`src/rtl/led_reminder.sv`:
```
`default_nettype none
// led_reminder -- hourly chime flasher plus alarm LED light show; snooze compiled in with REMINDER_SNOOZE_EN.
// Revision 1.0
module led_reminder #(
  parameter int LED_W      = 14,
  parameter int ALARM_LEN  = 31,
  parameter int ROUNDS     = 1,
  parameter int HOUR12     = 0,
  parameter int SNOOZE_SEC = 60
) (
  input  logic             CP_1Hz,
  input  logic             _CR,
  input  logic             start_light_hour,
  input  logic [7:0]       show_hour,
  input  logic [7:0]       show_sec,
  input  logic             active_alarm,
  input  logic             start_light_alarm,
  input  logic             alarm_stop,
`ifdef REMINDER_SNOOZE_EN
  input  logic             alarm_snooze,
`endif
  output logic [LED_W+1:0] start_light,
  output logic             alarm_busy
);

  localparam int H   = (LED_W + 1) / 2;
  localparam int F_W = $clog2(ALARM_LEN + 1);
  localparam int R_W = $clog2(ROUNDS + 1);
`ifdef REMINDER_SNOOZE_EN
  localparam int T_W = $clog2(SNOOZE_SEC + 1);
`endif
  // An illegal parameter set leaves the alarm permanently idle.
  localparam bit CFG_OK = (LED_W >= 2) && (ALARM_LEN >= 2 * H) && (ROUNDS >= 1) && (SNOOZE_SEC >= 1);

`ifdef REMINDER_SNOOZE_EN
  typedef enum logic [1:0] {S_IDLE = 2'd0, S_RUN = 2'd1, S_SNOOZE = 2'd2} state_t;
`else
  typedef enum logic [1:0] {S_IDLE = 2'd0, S_RUN = 2'd1} state_t;
`endif

  state_t           r_state, w_state;
  logic [F_W-1:0]   r_f, w_f;
  logic [R_W-1:0]   r_r, w_r;
  logic             r_trig_prev;
  logic [LED_W-1:0] r_bank, w_bank;
  logic             r_busy, w_busy;
`ifdef REMINDER_SNOOZE_EN
  logic [T_W-1:0]   r_timer, w_timer;
`endif

  logic             r_chime_act, w_chime_act;
  logic [4:0]       r_chime_k, w_chime_k;
  logic [4:0]       r_chime_n, w_chime_n;
  logic [1:0]       r_chime_led, w_chime_led;

  logic [7:0]       w_hr_bin;
  logic [4:0]       w_hr_bin5, w_hr_mod;
  logic             w_hr_valid;
  logic [4:0]       w_hour_n;
  logic             w_kill, w_start;

  function automatic logic [LED_W-1:0] f_pattern(input logic [F_W-1:0] i_frame);
    logic [LED_W-1:0] w_p;
    int fr, k;
    w_p = '0;
    fr  = int'(i_frame);
    k   = (fr < H) ? fr : (2 * H - 2 - fr);
    for (int i = 0; i < LED_W; i++) begin
      if (fr <= 2 * H - 2)
        w_p[i] = (i <= k) || (i >= LED_W - 1 - k);
      else if (fr >= 2 * H)
        w_p[i] = ((i % 2) == ((fr - 2 * H) % 2));
    end
    return w_p;
  endfunction

  always_comb begin
    w_hr_bin   = 8'(show_hour[7:4]) * 8'd10 + 8'(show_hour[3:0]);
    w_hr_valid = (show_hour[3:0] <= 4'd9) && (w_hr_bin <= 8'd23);
    w_hr_bin5  = w_hr_bin[4:0];
    w_hr_mod   = (w_hr_bin5 >= 5'd12) ? (w_hr_bin5 - 5'd12) : w_hr_bin5;
    w_hour_n   = 5'd0;
    if (w_hr_valid) begin
      if (HOUR12 != 0)
        w_hour_n = (w_hr_mod == 5'd0) ? 5'd12 : w_hr_mod;
      else
        w_hour_n = w_hr_bin5;
    end
  end

  always_comb begin
    w_chime_act = r_chime_act;
    w_chime_k   = r_chime_k;
    w_chime_n   = r_chime_n;
    if (!r_chime_act) begin
      if (start_light_hour && (show_sec == 8'h00) && (w_hour_n != 5'd0)) begin
        w_chime_act = 1'b1;
        w_chime_k   = 5'd0;
        w_chime_n   = w_hour_n;
      end
    end else if ((r_chime_k + 5'd1) < r_chime_n) begin
      w_chime_k = r_chime_k + 5'd1;
    end else begin
      w_chime_act = 1'b0;
    end
    w_chime_led = w_chime_act ? (w_chime_k[0] ? 2'b10 : 2'b01) : 2'b00;
  end

  assign w_kill  = alarm_stop || !active_alarm;
  assign w_start = CFG_OK && active_alarm && start_light_alarm && !r_trig_prev;

  always_comb begin
    w_state = r_state;
    w_f     = r_f;
    w_r     = r_r;
`ifdef REMINDER_SNOOZE_EN
    w_timer = r_timer;
`endif
    case (r_state)
      S_IDLE: begin
        if (!w_kill && w_start) begin
          w_state = S_RUN;
          w_f     = '0;
          w_r     = R_W'(1);
        end
      end
      S_RUN: begin
        if (w_kill) begin
          w_state = S_IDLE;
`ifdef REMINDER_SNOOZE_EN
        end else if (alarm_snooze) begin
          w_state = S_SNOOZE;
          w_timer = T_W'(SNOOZE_SEC);
`endif
        end else if (r_f == F_W'(ALARM_LEN - 1)) begin
          if (r_r < R_W'(ROUNDS)) begin
            w_f = '0;
            w_r = r_r + 1'b1;
          end else begin
            w_state = S_IDLE;
          end
        end else begin
          w_f = r_f + 1'b1;
        end
      end
`ifdef REMINDER_SNOOZE_EN
      S_SNOOZE: begin
        if (w_kill) begin
          w_state = S_IDLE;
        end else if (r_timer <= T_W'(1)) begin
          w_state = S_RUN;
          w_f     = '0;
          w_r     = R_W'(1);
        end else begin
          w_timer = r_timer - 1'b1;
        end
      end
`endif
      default: w_state = S_IDLE;
    endcase
    w_bank = (w_state == S_RUN) ? f_pattern(w_f) : '0;
    w_busy = (w_state != S_IDLE);
  end

  always_ff @(posedge CP_1Hz or negedge _CR) begin
    if (!_CR) begin
      r_state     <= S_IDLE;
      r_f         <= '0;
      r_r         <= '0;
      r_trig_prev <= 1'b0;
      r_bank      <= '0;
      r_busy      <= 1'b0;
      r_chime_act <= 1'b0;
      r_chime_k   <= 5'd0;
      r_chime_n   <= 5'd0;
      r_chime_led <= 2'b00;
    end else begin
      r_state     <= w_state;
      r_f         <= w_f;
      r_r         <= w_r;
      r_trig_prev <= start_light_alarm;
      r_bank      <= w_bank;
      r_busy      <= w_busy;
      r_chime_act <= w_chime_act;
      r_chime_k   <= w_chime_k;
      r_chime_n   <= w_chime_n;
      r_chime_led <= w_chime_led;
    end
  end

`ifdef REMINDER_SNOOZE_EN
  always_ff @(posedge CP_1Hz or negedge _CR) begin
    if (!_CR) r_timer <= '0;
    else      r_timer <= w_timer;
  end
`endif

  assign start_light = {r_bank, r_chime_led};
  assign alarm_busy  = r_busy;

endmodule
`default_nettype wire

```
`config.mk`:
```
export PLATFORM = ihp-sg13g2
export DESIGN_NAME = led_reminder
export DESIGN_NICKNAME = d
export VERILOG_FILES = /design/src/rtl/led_reminder.sv
export SDC_FILE = /design/constraint.sdc
export NUM_CORES = 1
export LEC_CHECK = 0
export BUFFER_PORTS_ARGS = -buffer_cell sg13g2_buf_2
export CAP_MARGIN = 20
export CORE_MARGIN = 22
export CORE_UTILIZATION = 57
export CTS_CLUSTER_DIAMETER = 80
export DETAILED_ROUTE_END_ITERATION = 6
export PLACE_DENSITY = 0.88
export SLEW_MARGIN = 25
export SYNTH_ARGS = -nofsm -noshare
export SYNTH_HDL_FRONTEND = slang
export SYNTH_SLANG_ARGS = --single-unit
```
`constraint.sdc`:
```
create_clock -name CP_1Hz -period 1.6 [get_ports CP_1Hz]
set_input_delay 0.24 -clock CP_1Hz [delete_from_list [all_inputs] [get_ports CP_1Hz]]
set_output_delay 0.24 -clock CP_1Hz [all_outputs]
set_load 0.01 [all_outputs]
```
==> run_summary.xml, run 1 <==
<?xml version="1.0" encoding="UTF-8"?>
<metrics>
  <group name="run_status">
    <metric name="status" unit="">complete, no violations</metric>
  </group>
  <group name="cts">
    <metric name="setup_buffers_after_cts" unit="">0</metric>
    <metric name="clock_latency" unit="ns">0.23</metric>
    <metric name="h-tree-depth" unit="">3</metric>
    <metric name="cts_buffer_depth" unit="">2</metric>
    <metric name="cts.repair.resized" unit="">0</metric>
    <metric name="holdBufCountCts" unit="">0</metric>
    <metric name="clk_pin_slew" unit="ns">0.05</metric>
    <metric name="cts_tree" unit="">done</metric>
    <metric name="tritoncts_num_sinks" unit="">35</metric>
    <metric name="number_of_buffers_added_by_the_clock_tree_synthesis_step" unit="">9</metric>
    <metric name="ctsRootBufferMaster" unit="">sg13g2_buf_4</metric>
  </group>
  <group name="cells_and_area">
    <metric name="final_layout_size_suffix_gt1_share" unit="%">17.1</metric>
    <metric name="layout.cell_area.non_filler" unit="mm²">0.00464</metric>
    <metric name="most-common-layout-cells" unit="">40 x sg13g2_buf_2, 35 x sg13g2_dfrbpq_1, 33 x sg13g2_o21ai_1</metric>
    <metric name="antennaDiodeCount" unit="">0</metric>
    <metric name="num-nets-final" unit="">370</metric>
    <metric name="syn_to_final_growth" unit="%">13.5</metric>
    <metric name="final_common_cell" unit="">sg13g2_buf_2</metric>
  </group>
  <group name="timing">
    <metric name="max_slew_margin" unit="%">87.8</metric>
    <metric name="finalCritPeriodShare" unit="%">94.6</metric>
    <metric name="worst-slew-pin-transition" unit="ns">0.307</metric>
    <metric name="finalMaxSlewViolations" unit="">0</metric>
    <metric name="setup_violations" unit="">0</metric>
    <metric name="fmax" unit="MHz">661</metric>
    <metric name="finalCriticalPeriod" unit="ns">1.51</metric>
    <metric name="hold_violations" unit="">0</metric>
    <metric name="fin_worst_skew" unit="ns">0.00853</metric>
    <metric name="drv_fanout" unit="">0</metric>
  </group>
  <group name="place">
    <metric name="placed_area" unit="mm²">0.00444</metric>
    <metric name="dp.final_hpwl" unit="µm">6120</metric>
    <metric name="buffer_ports.inserted" unit="">38</metric>
    <metric name="gp_congestion" unit="">0.496</metric>
  </group>
  <group name="die">
    <metric name="floorplan.io_pins" unit="">39</metric>
    <metric name="nWellTaps" unit="">0</metric>
    <metric name="floorplan.initialDensity" unit="%">58.1</metric>
    <metric name="rows" unit="">22</metric>
    <metric name="die-width" unit="µm">129</metric>
    <metric name="core_area" unit="mm²">0.00703</metric>
    <metric name="fp.dieArea" unit="mm²">0.0166</metric>
    <metric name="die_height" unit="µm">129</metric>
  </group>
  <group name="synthesis">
    <metric name="gate_count_post_synth" unit="">279</metric>
    <metric name="synthesis.yosys.warnings" unit="">1</metric>
    <metric name="ys_ff_latch" unit="">35</metric>
    <metric name="synth_top_area_share" unit="%">42.0</metric>
    <metric name="synth_largest_area_cell" unit="">sg13g2_dfrbpq_1</metric>
    <metric name="synth_area" unit="mm²">0.00408</metric>
    <metric name="yosys.cell_types.count" unit="">36</metric>
    <metric name="average_cell_area_after_synthesis" unit="µm²">14.6</metric>
    <metric name="synth.top_cells.by_area" unit="">sg13g2_dfrbpq_1 42%, sg13g2_o21ai_1 7.3%, sg13g2_nand2_1 5.7%</metric>
    <metric name="synth-main-ff-cell" unit="">sg13g2_dfrbpq_1</metric>
    <metric name="synth.net_count" unit="">301</metric>
    <metric name="synth.yosys.seq_area_share" unit="%">42.0</metric>
  </group>
  <group name="worst_setup_path">
    <metric name="crit_arrival" unit="ns">1.61</metric>
    <metric name="timing.critical_path.slowest_stage_cell" unit="">sg13g2_dfrbpq_1</metric>
    <metric name="crit_path_cell_trace" unit="">nand4_1 -&gt; o21ai_1 -&gt; o21ai_1 -&gt; buf_1 -&gt; inv_4 -&gt; xnor2_1 -&gt; o21ai_1 -&gt; o21ai_1</metric>
    <metric name="reg2reg_slack" unit="ns">0.09</metric>
    <metric name="path_delay_family" unit="">compound AO/OA/AOI/OAI gates</metric>
    <metric name="worst-endpoint-required" unit="ns">1.69</metric>
    <metric name="critical-path-max-stage-delay" unit="ns">0.29</metric>
    <metric name="endpoint_kind" unit="">flop</metric>
    <metric name="timing_worst_setup_path_type" unit="">reg -&gt; reg</metric>
    <metric name="critical_path_buf_inv_count" unit="">2</metric>
    <metric name="critPathLaunchType" unit="">flop</metric>
    <metric name="most_numerous_cell_on_the_critical_path" unit="">sg13g2_o21ai_1</metric>
    <metric name="critical_path_maximum_fanout" unit="">8</metric>
  </group>
  <group name="grt">
    <metric name="via_count_of_the_first_global_routing_pass" unit="">2137</metric>
    <metric name="grt_use_total" unit="%">6.79</metric>
    <metric name="gr-total-overflow" unit="">0</metric>
    <metric name="grt_pass1_wl" unit="µm">12500</metric>
    <metric name="grt_start_max_net_pins" unit="">9</metric>
    <metric name="antenna_found_initial" unit="">0</metric>
  </group>
  <group name="drt">
    <metric name="drtPass1Iterations" unit="">4</metric>
    <metric name="ant_nets" unit="">0</metric>
    <metric name="drt_drc_violations_left" unit="">0</metric>
    <metric name="dr_total_vias" unit="">2247</metric>
    <metric name="vias_per_cell" unit="">6.40</metric>
    <metric name="drt_iter0_drc" unit="">140</metric>
    <metric name="postRouteWirelength" unit="µm">7900</metric>
    <metric name="route.detailed.wl_per_inst" unit="µm">22.5</metric>
  </group>
  <group name="hold_path">
    <metric name="min-delay-path-class" unit="">in -&gt; reg</metric>
  </group>
  <group name="job">
    <metric name="timing.max_cap.violations" unit="">0</metric>
  </group>
  <group name="power_and_ir_drop">
    <metric name="p_total" unit="mW">1.96</metric>
    <metric name="power.density" unit="mW/mm²">423</metric>
    <metric name="worst_ir_drop_vdd" unit="mV">2.40</metric>
    <metric name="power_leakage" unit="nW">173</metric>
  </group>
</metrics>
-- worst paths after layout --
path | start | endpoint | cells past startpoint
max in group asynchronous | _CR | r_bank[4]$_DFF_PN0_ | 3
worst min-delay path | start_light_alarm | r_trig_prev$_DFF_PN0_ | 1
worst min register to register | r_chime_n[3]$_DFFE_PN0P_ | r_chime_n[3]$_DFFE_PN0P_ | 2
min in group asynchronous | _CR | r_chime_k[0]$_DFF_PN0_ | 1
worst max-delay path | r_f[1]$_DFF_PN0_ | r_bank[12]$_DFF_PN0_ | 8
worst max register to register | r_f[1]$_DFF_PN0_ | r_bank[12]$_DFF_PN0_ | 8
-- where the power goes --
group          switching [mW]  internal, mW  total (mW)
combinational           0.176         0.110       0.286
sequential             0.0260          1.22        1.24
clock                   0.214         0.215       0.429
total                   0.416          1.54        1.96
-- cell families after synthesis --
| family | after synthesis | synth area share, % |
|---|---|---|
| AND/OR/NAND/NOR | 117 | 25.4 |
| AO/OA/AOI/OAI | 86 | 22.1 |
| flip-flops | 35 | 42.0 |
| buffers and inverters | 33 | 7.69 |
| XOR/XNOR | 8 | 2.84 |
-- cell usage after synthesis, types with 2 or more instances --
library cell	count
sg13g2_dfrbpq_1	35
sg13g2_o21ai_1	33
sg13g2_nand2_1	32
sg13g2_nor2_1	22
sg13g2_inv_1	19
sg13g2_a21o_1	17
sg13g2_a21oi_1	15
sg13g2_a22oi_1	15
sg13g2_nand3_1	10
sg13g2_nand2b_1	8
sg13g2_nor3_1	7
sg13g2_or2_1	7
sg13g2_a221oi_1	6
sg13g2_and2_1	6
sg13g2_nand4_1	5
sg13g2_nor4_1	4
sg13g2_xnor2_1	4
sg13g2_xor2_1	4
sg13g2_and3_1	3
sg13g2_buf_2	3
sg13g2_inv_4	3
sg13g2_nor2b_2	3
sg13g2_buf_4	2
sg13g2_buf_8	2
sg13g2_nor2b_1	2
sg13g2_or3_1	2
-- flip-flops by register name, summed over array words and instances, names as in the netlist --
signal,count
r_bank,14
r_chime_act,1
r_chime_n,5
r_chime_led,2
r_trig_prev,1
r_f,5
r_chime_k,5
r_state,1
r_r,1
-- per-stage QoR --
stage,util (%),std cells,hold WS [ns],setup slack (ns),TNS (ns)
CTS,65.4,346,0.102,0.148,0
global route,66.0,351,0.0865,-0.00710,-0.00710
floorplan,-,279,0.271,0.208,0
global placement,63.2,332,0.292,0.124,0
detailed placement,63.2,332,0.305,0.0931,0
finish,66.0,351,0.104,0.0860,0
-- final cells by class --
class | instances | area, µm²
fillers | 354 | 2390
multi-input cells | 211 | 2060
flip-flops and latches | 35 | 1710
repair buffers | 68 | 566
inverters | 23 | 143
clock buffers | 9 | 131
clock inverters | 5 | 27.2
-- per-layer routing --
layer	vias to the layer above	routed length (µm)	track usage (%)	part of all wire, %
Metal5	-	0	0	0
Metal4	0	265	0	3.4
Metal3	70	3060	9.36	39
Metal2	1032	4570	19.1	58
Metal1	1145	-	-	-
(Power assumes the default switching activity.)
==> inputs of run 2 (changes only) <==
--- a/config.mk
+++ b/config.mk
@@ -5,13 +5,13 @@
 export SDC_FILE = /design/constraint.sdc
 export NUM_CORES = 1
 export LEC_CHECK = 0
-export BUFFER_PORTS_ARGS = -buffer_cell sg13g2_buf_2
+export BUFFER_PORTS_ARGS = -buffer_cell sg13g2_buf_4
 export CAP_MARGIN = 20
 export CORE_MARGIN = 22
-export CORE_UTILIZATION = 57
+export CORE_UTILIZATION = 40
 export CTS_CLUSTER_DIAMETER = 80
 export DETAILED_ROUTE_END_ITERATION = 6
-export PLACE_DENSITY = 0.88
+export PLACE_DENSITY = 0.62
 export SLEW_MARGIN = 25
 export SYNTH_ARGS = -nofsm -noshare
 export SYNTH_HDL_FRONTEND = slang
==> run 2 against run 1 <==
Compared with the run above: total power rose by 0.79%; routed wire length barely moved; non-clock buffer count rose by 3; worst hold slack improved by 0.0034 ns; clock power fell by 0.9%; maximum frequency rose by 4.4%; combinational power rose by 5%; largest power group unchanged; highest routed layer unchanged.
==> run_summary.xml, run 2 (same netlist as run 1, synthesis figures left out) <==
<?xml version="1.0" encoding="UTF-8"?>
<metrics>
  <group name="timing">
    <metric name="hold_violations" unit="">0</metric>
    <metric name="finalCritPeriodShare" unit="%">90.6</metric>
    <metric name="fmax" unit="MHz">690</metric>
    <metric name="max_slew_margin" unit="%">88.5</metric>
    <metric name="drv_fanout" unit="">0</metric>
    <metric name="worst-slew-pin-transition" unit="ns">0.287</metric>
    <metric name="finalCriticalPeriod" unit="ns">1.45</metric>
    <metric name="fin_worst_skew" unit="ns">0.00773</metric>
    <metric name="tns" unit="ns">0</metric>
    <metric name="finalMaxSlewViolations" unit="">0</metric>
    <metric name="setup_violations" unit="">0</metric>
    <metric name="setup_repair_after_global_routing_missed_its_margin" unit="">no</metric>
  </group>
  <group name="grt">
    <metric name="via_count_of_the_first_global_routing_pass" unit="">2193</metric>
    <metric name="grt_pass1_wl" unit="µm">12900</metric>
    <metric name="gr-total-overflow" unit="">0</metric>
    <metric name="grt_start_max_net_pins" unit="">9</metric>
    <metric name="grt_use_total" unit="%">5.27</metric>
    <metric name="antenna_found_initial" unit="">0</metric>
  </group>
  <group name="die">
    <metric name="rows" unit="">26</metric>
    <metric name="die_height" unit="µm">145</metric>
    <metric name="fp.dieArea" unit="mm²">0.0210</metric>
    <metric name="core_area" unit="mm²">0.00991</metric>
    <metric name="floorplan.io_pins" unit="">39</metric>
    <metric name="die-width" unit="µm">145</metric>
    <metric name="floorplan.initialDensity" unit="%">41.2</metric>
    <metric name="nWellTaps" unit="">0</metric>
  </group>
  <group name="cells_and_area">
    <metric name="regMostFlops" unit="">r_bank</metric>
    <metric name="seqCellArea" unit="mm²">0.00172</metric>
    <metric name="syn_to_final_growth" unit="%">19.4</metric>
    <metric name="footprint_of_the_multi_input_gates" unit="mm²">0.00206</metric>
    <metric name="largest_register_ff_count" unit="">14</metric>
    <metric name="final_common_cell" unit="">sg13g2_buf_4</metric>
    <metric name="fillers" unit="">620</metric>
    <metric name="final_layout_size_suffix_gt1_share" unit="%">17.8</metric>
    <metric name="finish.utilization" unit="%">49.2</metric>
    <metric name="most-common-layout-cells" unit="">48 x sg13g2_buf_4, 33 x sg13g2_o21ai_1, 33 x sg13g2_dfrbpq_1</metric>
    <metric name="instances_no_fill" unit="">354</metric>
    <metric name="antennaDiodeCount" unit="">0</metric>
    <metric name="num-nets-final" unit="">373</metric>
  </group>
  <group name="cts">
    <metric name="cts_tree" unit="">done</metric>
    <metric name="ctsRootBufferMaster" unit="">sg13g2_buf_4</metric>
    <metric name="h-tree-depth" unit="">3</metric>
    <metric name="clock_latency" unit="ns">0.23</metric>
    <metric name="holdBufCountCts" unit="">0</metric>
    <metric name="clk_pin_slew" unit="ns">0.04</metric>
    <metric name="cts_buffer_depth" unit="">2</metric>
    <metric name="tritoncts_num_sinks" unit="">35</metric>
    <metric name="number_of_buffers_added_by_the_clock_tree_synthesis_step" unit="">9</metric>
  </group>
  <group name="place">
    <metric name="gp_congestion" unit="">0.489</metric>
    <metric name="numPlacedInstances" unit="">339</metric>
    <metric name="buffer_ports.inserted" unit="">38</metric>
    <metric name="dp.final_hpwl" unit="µm">6190</metric>
  </group>
  <group name="worst_setup_path">
    <metric name="endpoint_kind" unit="">flop</metric>
    <metric name="timing.critical_path.slowest_stage_cell" unit="">sg13g2_dfrbpq_1</metric>
    <metric name="critical_path_buf_inv_count" unit="">1</metric>
    <metric name="critPathLaunchType" unit="">flop</metric>
    <metric name="worst-endpoint-required" unit="ns">1.69</metric>
    <metric name="critical-path-max-stage-delay" unit="ns">0.26</metric>
    <metric name="crit_path_cell_trace" unit="">nand4_1 -&gt; nand2b_1 -&gt; or2_1 -&gt; a221oi_1 -&gt; buf_1 -&gt; a21o_1 -&gt; a221oi_1 -&gt; o21ai_1</metric>
    <metric name="timing_worst_setup_path_type" unit="">reg -&gt; reg</metric>
    <metric name="critical_path_maximum_fanout" unit="">7</metric>
    <metric name="path_delay_family" unit="">simple AND/OR/NAND/NOR gates</metric>
    <metric name="reg2reg_slack" unit="ns">0.15</metric>
    <metric name="most_numerous_cell_on_the_critical_path" unit="">sg13g2_a221oi_1</metric>
    <metric name="crit_arrival" unit="ns">1.54</metric>
  </group>
  <group name="power_and_ir_drop">
    <metric name="power_leakage" unit="nW">333</metric>
    <metric name="worst_ir_drop_vdd" unit="mV">3.00</metric>
    <metric name="p_total" unit="mW">1.97</metric>
    <metric name="power.density" unit="mW/mm²">405</metric>
  </group>
  <group name="drt">
    <metric name="vias_per_cell" unit="">6.00</metric>
    <metric name="drt_drc_violations_left" unit="">0</metric>
    <metric name="dr_total_vias" unit="">2125</metric>
    <metric name="postRouteWirelength" unit="µm">7890</metric>
    <metric name="ant_nets" unit="">0</metric>
    <metric name="route.detailed.wl_per_inst" unit="µm">22.3</metric>
    <metric name="drtPass1Iterations" unit="">4</metric>
    <metric name="drt_iter0_drc" unit="">100</metric>
  </group>
  <group name="run_status">
    <metric name="status" unit="">complete, no violations</metric>
  </group>
  <group name="hold_path">
    <metric name="min-delay-path-class" unit="">in -&gt; reg</metric>
  </group>
  <group name="job">
    <metric name="timing.max_cap.violations" unit="">0</metric>
  </group>
</metrics>
==> run 2: final cells by class <==
type | count | share of cell area, %
Multi-Input combinational cell | 211 | 42.2
Sequential cell | 35 | 35.2
Timing Repair Buffer | 71 | 16.4
Inverter | 23 | 2.94
Clock buffer | 9 | 2.68
Clock inverter | 5 | 0.558
==> run 2: repair_timing <==
item	in CTS	in global routing
endpoints found under the setup margin	0	2
resized for setup	0	2
setup buffers	0	1
==> run 2: final timing paths <==
kind	depth (start not counted)	end	startpoint
min in group asynchronous	1	r_bank[11]$_DFF_PN0_	_CR
max reg2reg	8	r_bank[3]$_DFF_PN0_	r_f[4]$_DFF_PN0_
max in group asynchronous	3	r_f[1]$_DFF_PN0_	_CR
min reg2reg	2	r_chime_n[3]$_DFFE_PN0P_	r_chime_n[3]$_DFFE_PN0P_
max	8	r_bank[3]$_DFF_PN0_	r_f[4]$_DFF_PN0_
min	1	r_trig_prev$_DFF_PN0_	start_light_alarm
==> run 2: per-layer routing <==
layer	global-route usage (%)	routed length (µm)	vias to the layer above
Metal1	-	-	1154
Metal2	14.3	4720	929
Metal3	7.65	2990	42
Metal4	0	181	0
Metal5	0	0	-
==> run 2: per-stage QoR <==
step	setup WS (ns)	instance area (µm²)	hold WS [ns]
2_1_floorplan	0.208	4080	0.271
3_3_place_gp	0.122	4710	0.285
3_5_place_dp	0.118	4710	0.287
4_1_cts	0.113	4870	0.0951
5_1_grt	0.0261	4880	0.0820
6_report	0.150	4880	0.108
==> run 2: power by group <==
group | total, mW | switching (mW) | internal [mW]
clock | 0.425 | 0.209 | 0.215
sequential | 1.25 | 0.0286 | 1.22
combinational | 0.301 | 0.169 | 0.132
total | 1.97 | 0.407 | 1.57
==> inputs of run 3 (changes only) <==
--- a/config.mk
+++ b/config.mk
@@ -11,6 +11,7 @@
 export CORE_UTILIZATION = 40
 export CTS_CLUSTER_DIAMETER = 80
 export DETAILED_ROUTE_END_ITERATION = 6
+export GPL_TIMING_DRIVEN = 0
 export PLACE_DENSITY = 0.62
 export SLEW_MARGIN = 25
 export SYNTH_ARGS = -nofsm -noshare
==> run 3 against run 2 <==
Compared with the run above: critical path depth increased by 3; clock skew fell by 0.00081 ns; sequential cell count stayed put; register-to-register slack got worse by 0.06 ns; clock power barely moved; count of clock-buffer cells in the layout unchanged; utilization up 2.6 points; worst setup slack worse by 0.062 ns; total power up 3.6%.
==> run_summary.xml, run 3 (same netlist as run 1, synthesis figures left out) <==
<?xml version="1.0" encoding="UTF-8"?>
<metrics>
  <group name="worst_setup_path">
    <metric name="critical_path_maximum_fanout" unit="">8</metric>
    <metric name="crit_arrival" unit="ns">1.60</metric>
    <metric name="timing_worst_setup_path_type" unit="">reg -&gt; reg</metric>
    <metric name="worst-endpoint-required" unit="ns">1.69</metric>
    <metric name="endpoint_kind" unit="">flop</metric>
    <metric name="critPathLaunchType" unit="">flop</metric>
  </group>
  <group name="cells_and_area">
    <metric name="footprint_of_the_multi_input_gates" unit="mm²">0.00206</metric>
    <metric name="regMostFlops" unit="">r_bank</metric>
    <metric name="syn_to_final_growth" unit="%">25.7</metric>
    <metric name="most-common-layout-cells" unit="">53 x sg13g2_buf_4, 33 x sg13g2_o21ai_1, 32 x sg13g2_nand2_1</metric>
    <metric name="largest_register_ff_count" unit="">14</metric>
    <metric name="antennaDiodeCount" unit="">0</metric>
    <metric name="layout.cell_area.non_filler" unit="mm²">0.00513</metric>
    <metric name="fillers" unit="">592</metric>
    <metric name="num-nets-final" unit="">382</metric>
    <metric name="seqCellArea" unit="mm²">0.00172</metric>
    <metric name="finish.utilization" unit="%">51.8</metric>
    <metric name="final_layout_size_suffix_gt1_share" unit="%">23.4</metric>
    <metric name="final_common_cell" unit="">sg13g2_buf_4</metric>
  </group>
  <group name="place">
    <metric name="dp.final_hpwl" unit="µm">6200</metric>
    <metric name="dpl_worst_slack" unit="ns">-0.222</metric>
    <metric name="placed_area" unit="mm²">0.00474</metric>
    <metric name="gp_congestion" unit="">0.491</metric>
    <metric name="buffer_ports.inserted" unit="">38</metric>
  </group>
  <group name="timing">
    <metric name="finalCritPeriodShare" unit="%">94.5</metric>
    <metric name="hold_violations" unit="">0</metric>
    <metric name="max_slew_margin" unit="%">88.2</metric>
    <metric name="setup_repair_after_global_routing_missed_its_margin" unit="">no</metric>
    <metric name="drv_fanout" unit="">0</metric>
    <metric name="fin_ws" unit="ns">0.0882</metric>
    <metric name="finalCriticalPeriod" unit="ns">1.51</metric>
    <metric name="worst-slew-pin-transition" unit="ns">0.295</metric>
    <metric name="fmax" unit="MHz">661</metric>
    <metric name="finalMaxSlewViolations" unit="">0</metric>
    <metric name="fin_worst_skew" unit="ns">0.00692</metric>
    <metric name="hold_worst_slack" unit="ns">0.109</metric>
    <metric name="setup_violations" unit="">0</metric>
  </group>
  <group name="cts">
    <metric name="clk_pin_slew" unit="ns">0.04</metric>
    <metric name="cts_buffer_depth" unit="">2</metric>
    <metric name="number_of_buffers_added_by_the_clock_tree_synthesis_step" unit="">9</metric>
    <metric name="clock_latency" unit="ns">0.23</metric>
    <metric name="ctsRootBufferMaster" unit="">sg13g2_buf_4</metric>
    <metric name="holdBufCountCts" unit="">0</metric>
    <metric name="tritoncts_num_sinks" unit="">35</metric>
    <metric name="h-tree-depth" unit="">3</metric>
    <metric name="cts_tree" unit="">done</metric>
  </group>
  <group name="die">
    <metric name="floorplan.initialDensity" unit="%">41.2</metric>
    <metric name="nWellTaps" unit="">0</metric>
    <metric name="core_area" unit="mm²">0.00991</metric>
    <metric name="floorplan.io_pins" unit="">39</metric>
    <metric name="die-width" unit="µm">145</metric>
    <metric name="rows" unit="">26</metric>
    <metric name="fp.dieArea" unit="mm²">0.0210</metric>
    <metric name="die_height" unit="µm">145</metric>
  </group>
  <group name="drt">
    <metric name="drt_drc_violations_left" unit="">0</metric>
    <metric name="drtPass1Iterations" unit="">4</metric>
    <metric name="vias_per_cell" unit="">6.27</metric>
    <metric name="route.detailed.wl_per_inst" unit="µm">22.7</metric>
    <metric name="ant_nets" unit="">0</metric>
    <metric name="drt_iter0_drc" unit="">163</metric>
    <metric name="dr_total_vias" unit="">2275</metric>
    <metric name="postRouteWirelength" unit="µm">8250</metric>
  </group>
  <group name="grt">
    <metric name="grt_pass1_wl" unit="µm">13300</metric>
    <metric name="gr-total-overflow" unit="">0</metric>
    <metric name="grt_start_max_net_pins" unit="">9</metric>
    <metric name="antenna_found_initial" unit="">0</metric>
    <metric name="via_count_of_the_first_global_routing_pass" unit="">2110</metric>
    <metric name="grt_use_total" unit="%">5.46</metric>
  </group>
  <group name="power_and_ir_drop">
    <metric name="intPower" unit="mW">1.62</metric>
    <metric name="power.density" unit="mW/mm²">398</metric>
    <metric name="netSwitchingFraction" unit="%">20.9</metric>
    <metric name="share_of_power_burned_in_registers" unit="%">60.8</metric>
    <metric name="p_total" unit="mW">2.05</metric>
    <metric name="combinationalPowerShare" unit="%">18.4</metric>
    <metric name="p_switching" unit="mW">0.427</metric>
    <metric name="worst_ir_drop_vdd" unit="mV">5.17</metric>
    <metric name="clock_power_share" unit="%">20.8</metric>
    <metric name="power_leakage" unit="nW">326</metric>
  </group>
  <group name="hold_path">
    <metric name="min-delay-path-class" unit="">in -&gt; reg</metric>
  </group>
  <group name="run_status">
    <metric name="status" unit="">complete, no violations</metric>
  </group>
  <group name="job">
    <metric name="timing.max_cap.violations" unit="">0</metric>
  </group>
</metrics>
[run 3: routing by layer]
metal / wire, µm / GRT usage [%]
Metal2: 4680 / 14.9
Metal3: 3220 / 7.80
Metal4: 339 / 0.0657
Metal5: 11 / 0
[run 3: cell type report]
| type | instances | share of cell area (%) |
|---|---|---|
| multi-input combinational | 211 | 40.2 |
| sequential | 35 | 33.5 |
| timing repair buffer | 70 | 17.0 |
| buffer | 10 | 3.36 |
| inverter | 23 | 2.86 |
| clock buffer | 9 | 2.54 |
| clock inverter | 5 | 0.530 |
[run 3: timing repair]
action	CTS	global route
setup buffers	6	11
resized for setup	7	19
endpoints found under the setup margin	19	14
pin swaps	5	15
[run 3: power by group through the flow]
stage	logic, mW	registers (mW)	clock network, mW
3_3_place_gp	0.309	1.26	0
2_1_floorplan	0.199	1.25	0
6_report	0.376	1.24	0.425
5_1_grt	0.407	1.24	0.478
4_1_cts	0.329	1.24	0.441
3_5_place_dp	0.322	1.25	0
[run 3: critical path, cell delays in order (launching register included)]
cell and delay (ns):
sg13g2_dfrbpq_1 0.26, sg13g2_nand4_1 0.16, sg13g2_buf_2 0.13, sg13g2_a22oi_1 0.09, sg13g2_buf_4 0.12, sg13g2_buf_4 0.11, sg13g2_inv_4 0.04, sg13g2_buf_8 0.07
sg13g2_buf_4 0.09, sg13g2_nor3_1 0.11, sg13g2_a221oi_1 0.08, sg13g2_o21ai_1 0.11
[run 3: final timing paths]
check	from	end	slack, ns	cells after the start
worst max-delay path	r_f[2]$_DFF_PN0_	r_bank[3]$_DFF_PN0_	0.09	11
worst min-delay path	start_light_alarm	r_trig_prev$_DFF_PN0_	0.11	1
worst max register to register	r_f[2]$_DFF_PN0_	r_bank[3]$_DFF_PN0_	0.09	11
worst min register to register	r_chime_n[3]$_DFFE_PN0P_	r_chime_n[3]$_DFFE_PN0P_	0.30	2
max in group asynchronous	_CR	r_f[3]$_DFF_PN0_	0.97	3
min in group asynchronous	_CR	r_f[4]$_DFF_PN0_	0.50	3
[run 3: metrics by stage]
stage	cells	setup TNS (ns)
2_1_floorplan	279	0
3_3_place_gp	317	-0.674
3_5_place_dp	332	-2.32
4_1_cts	352	0
5_1_grt	363	0
6_report	363	0
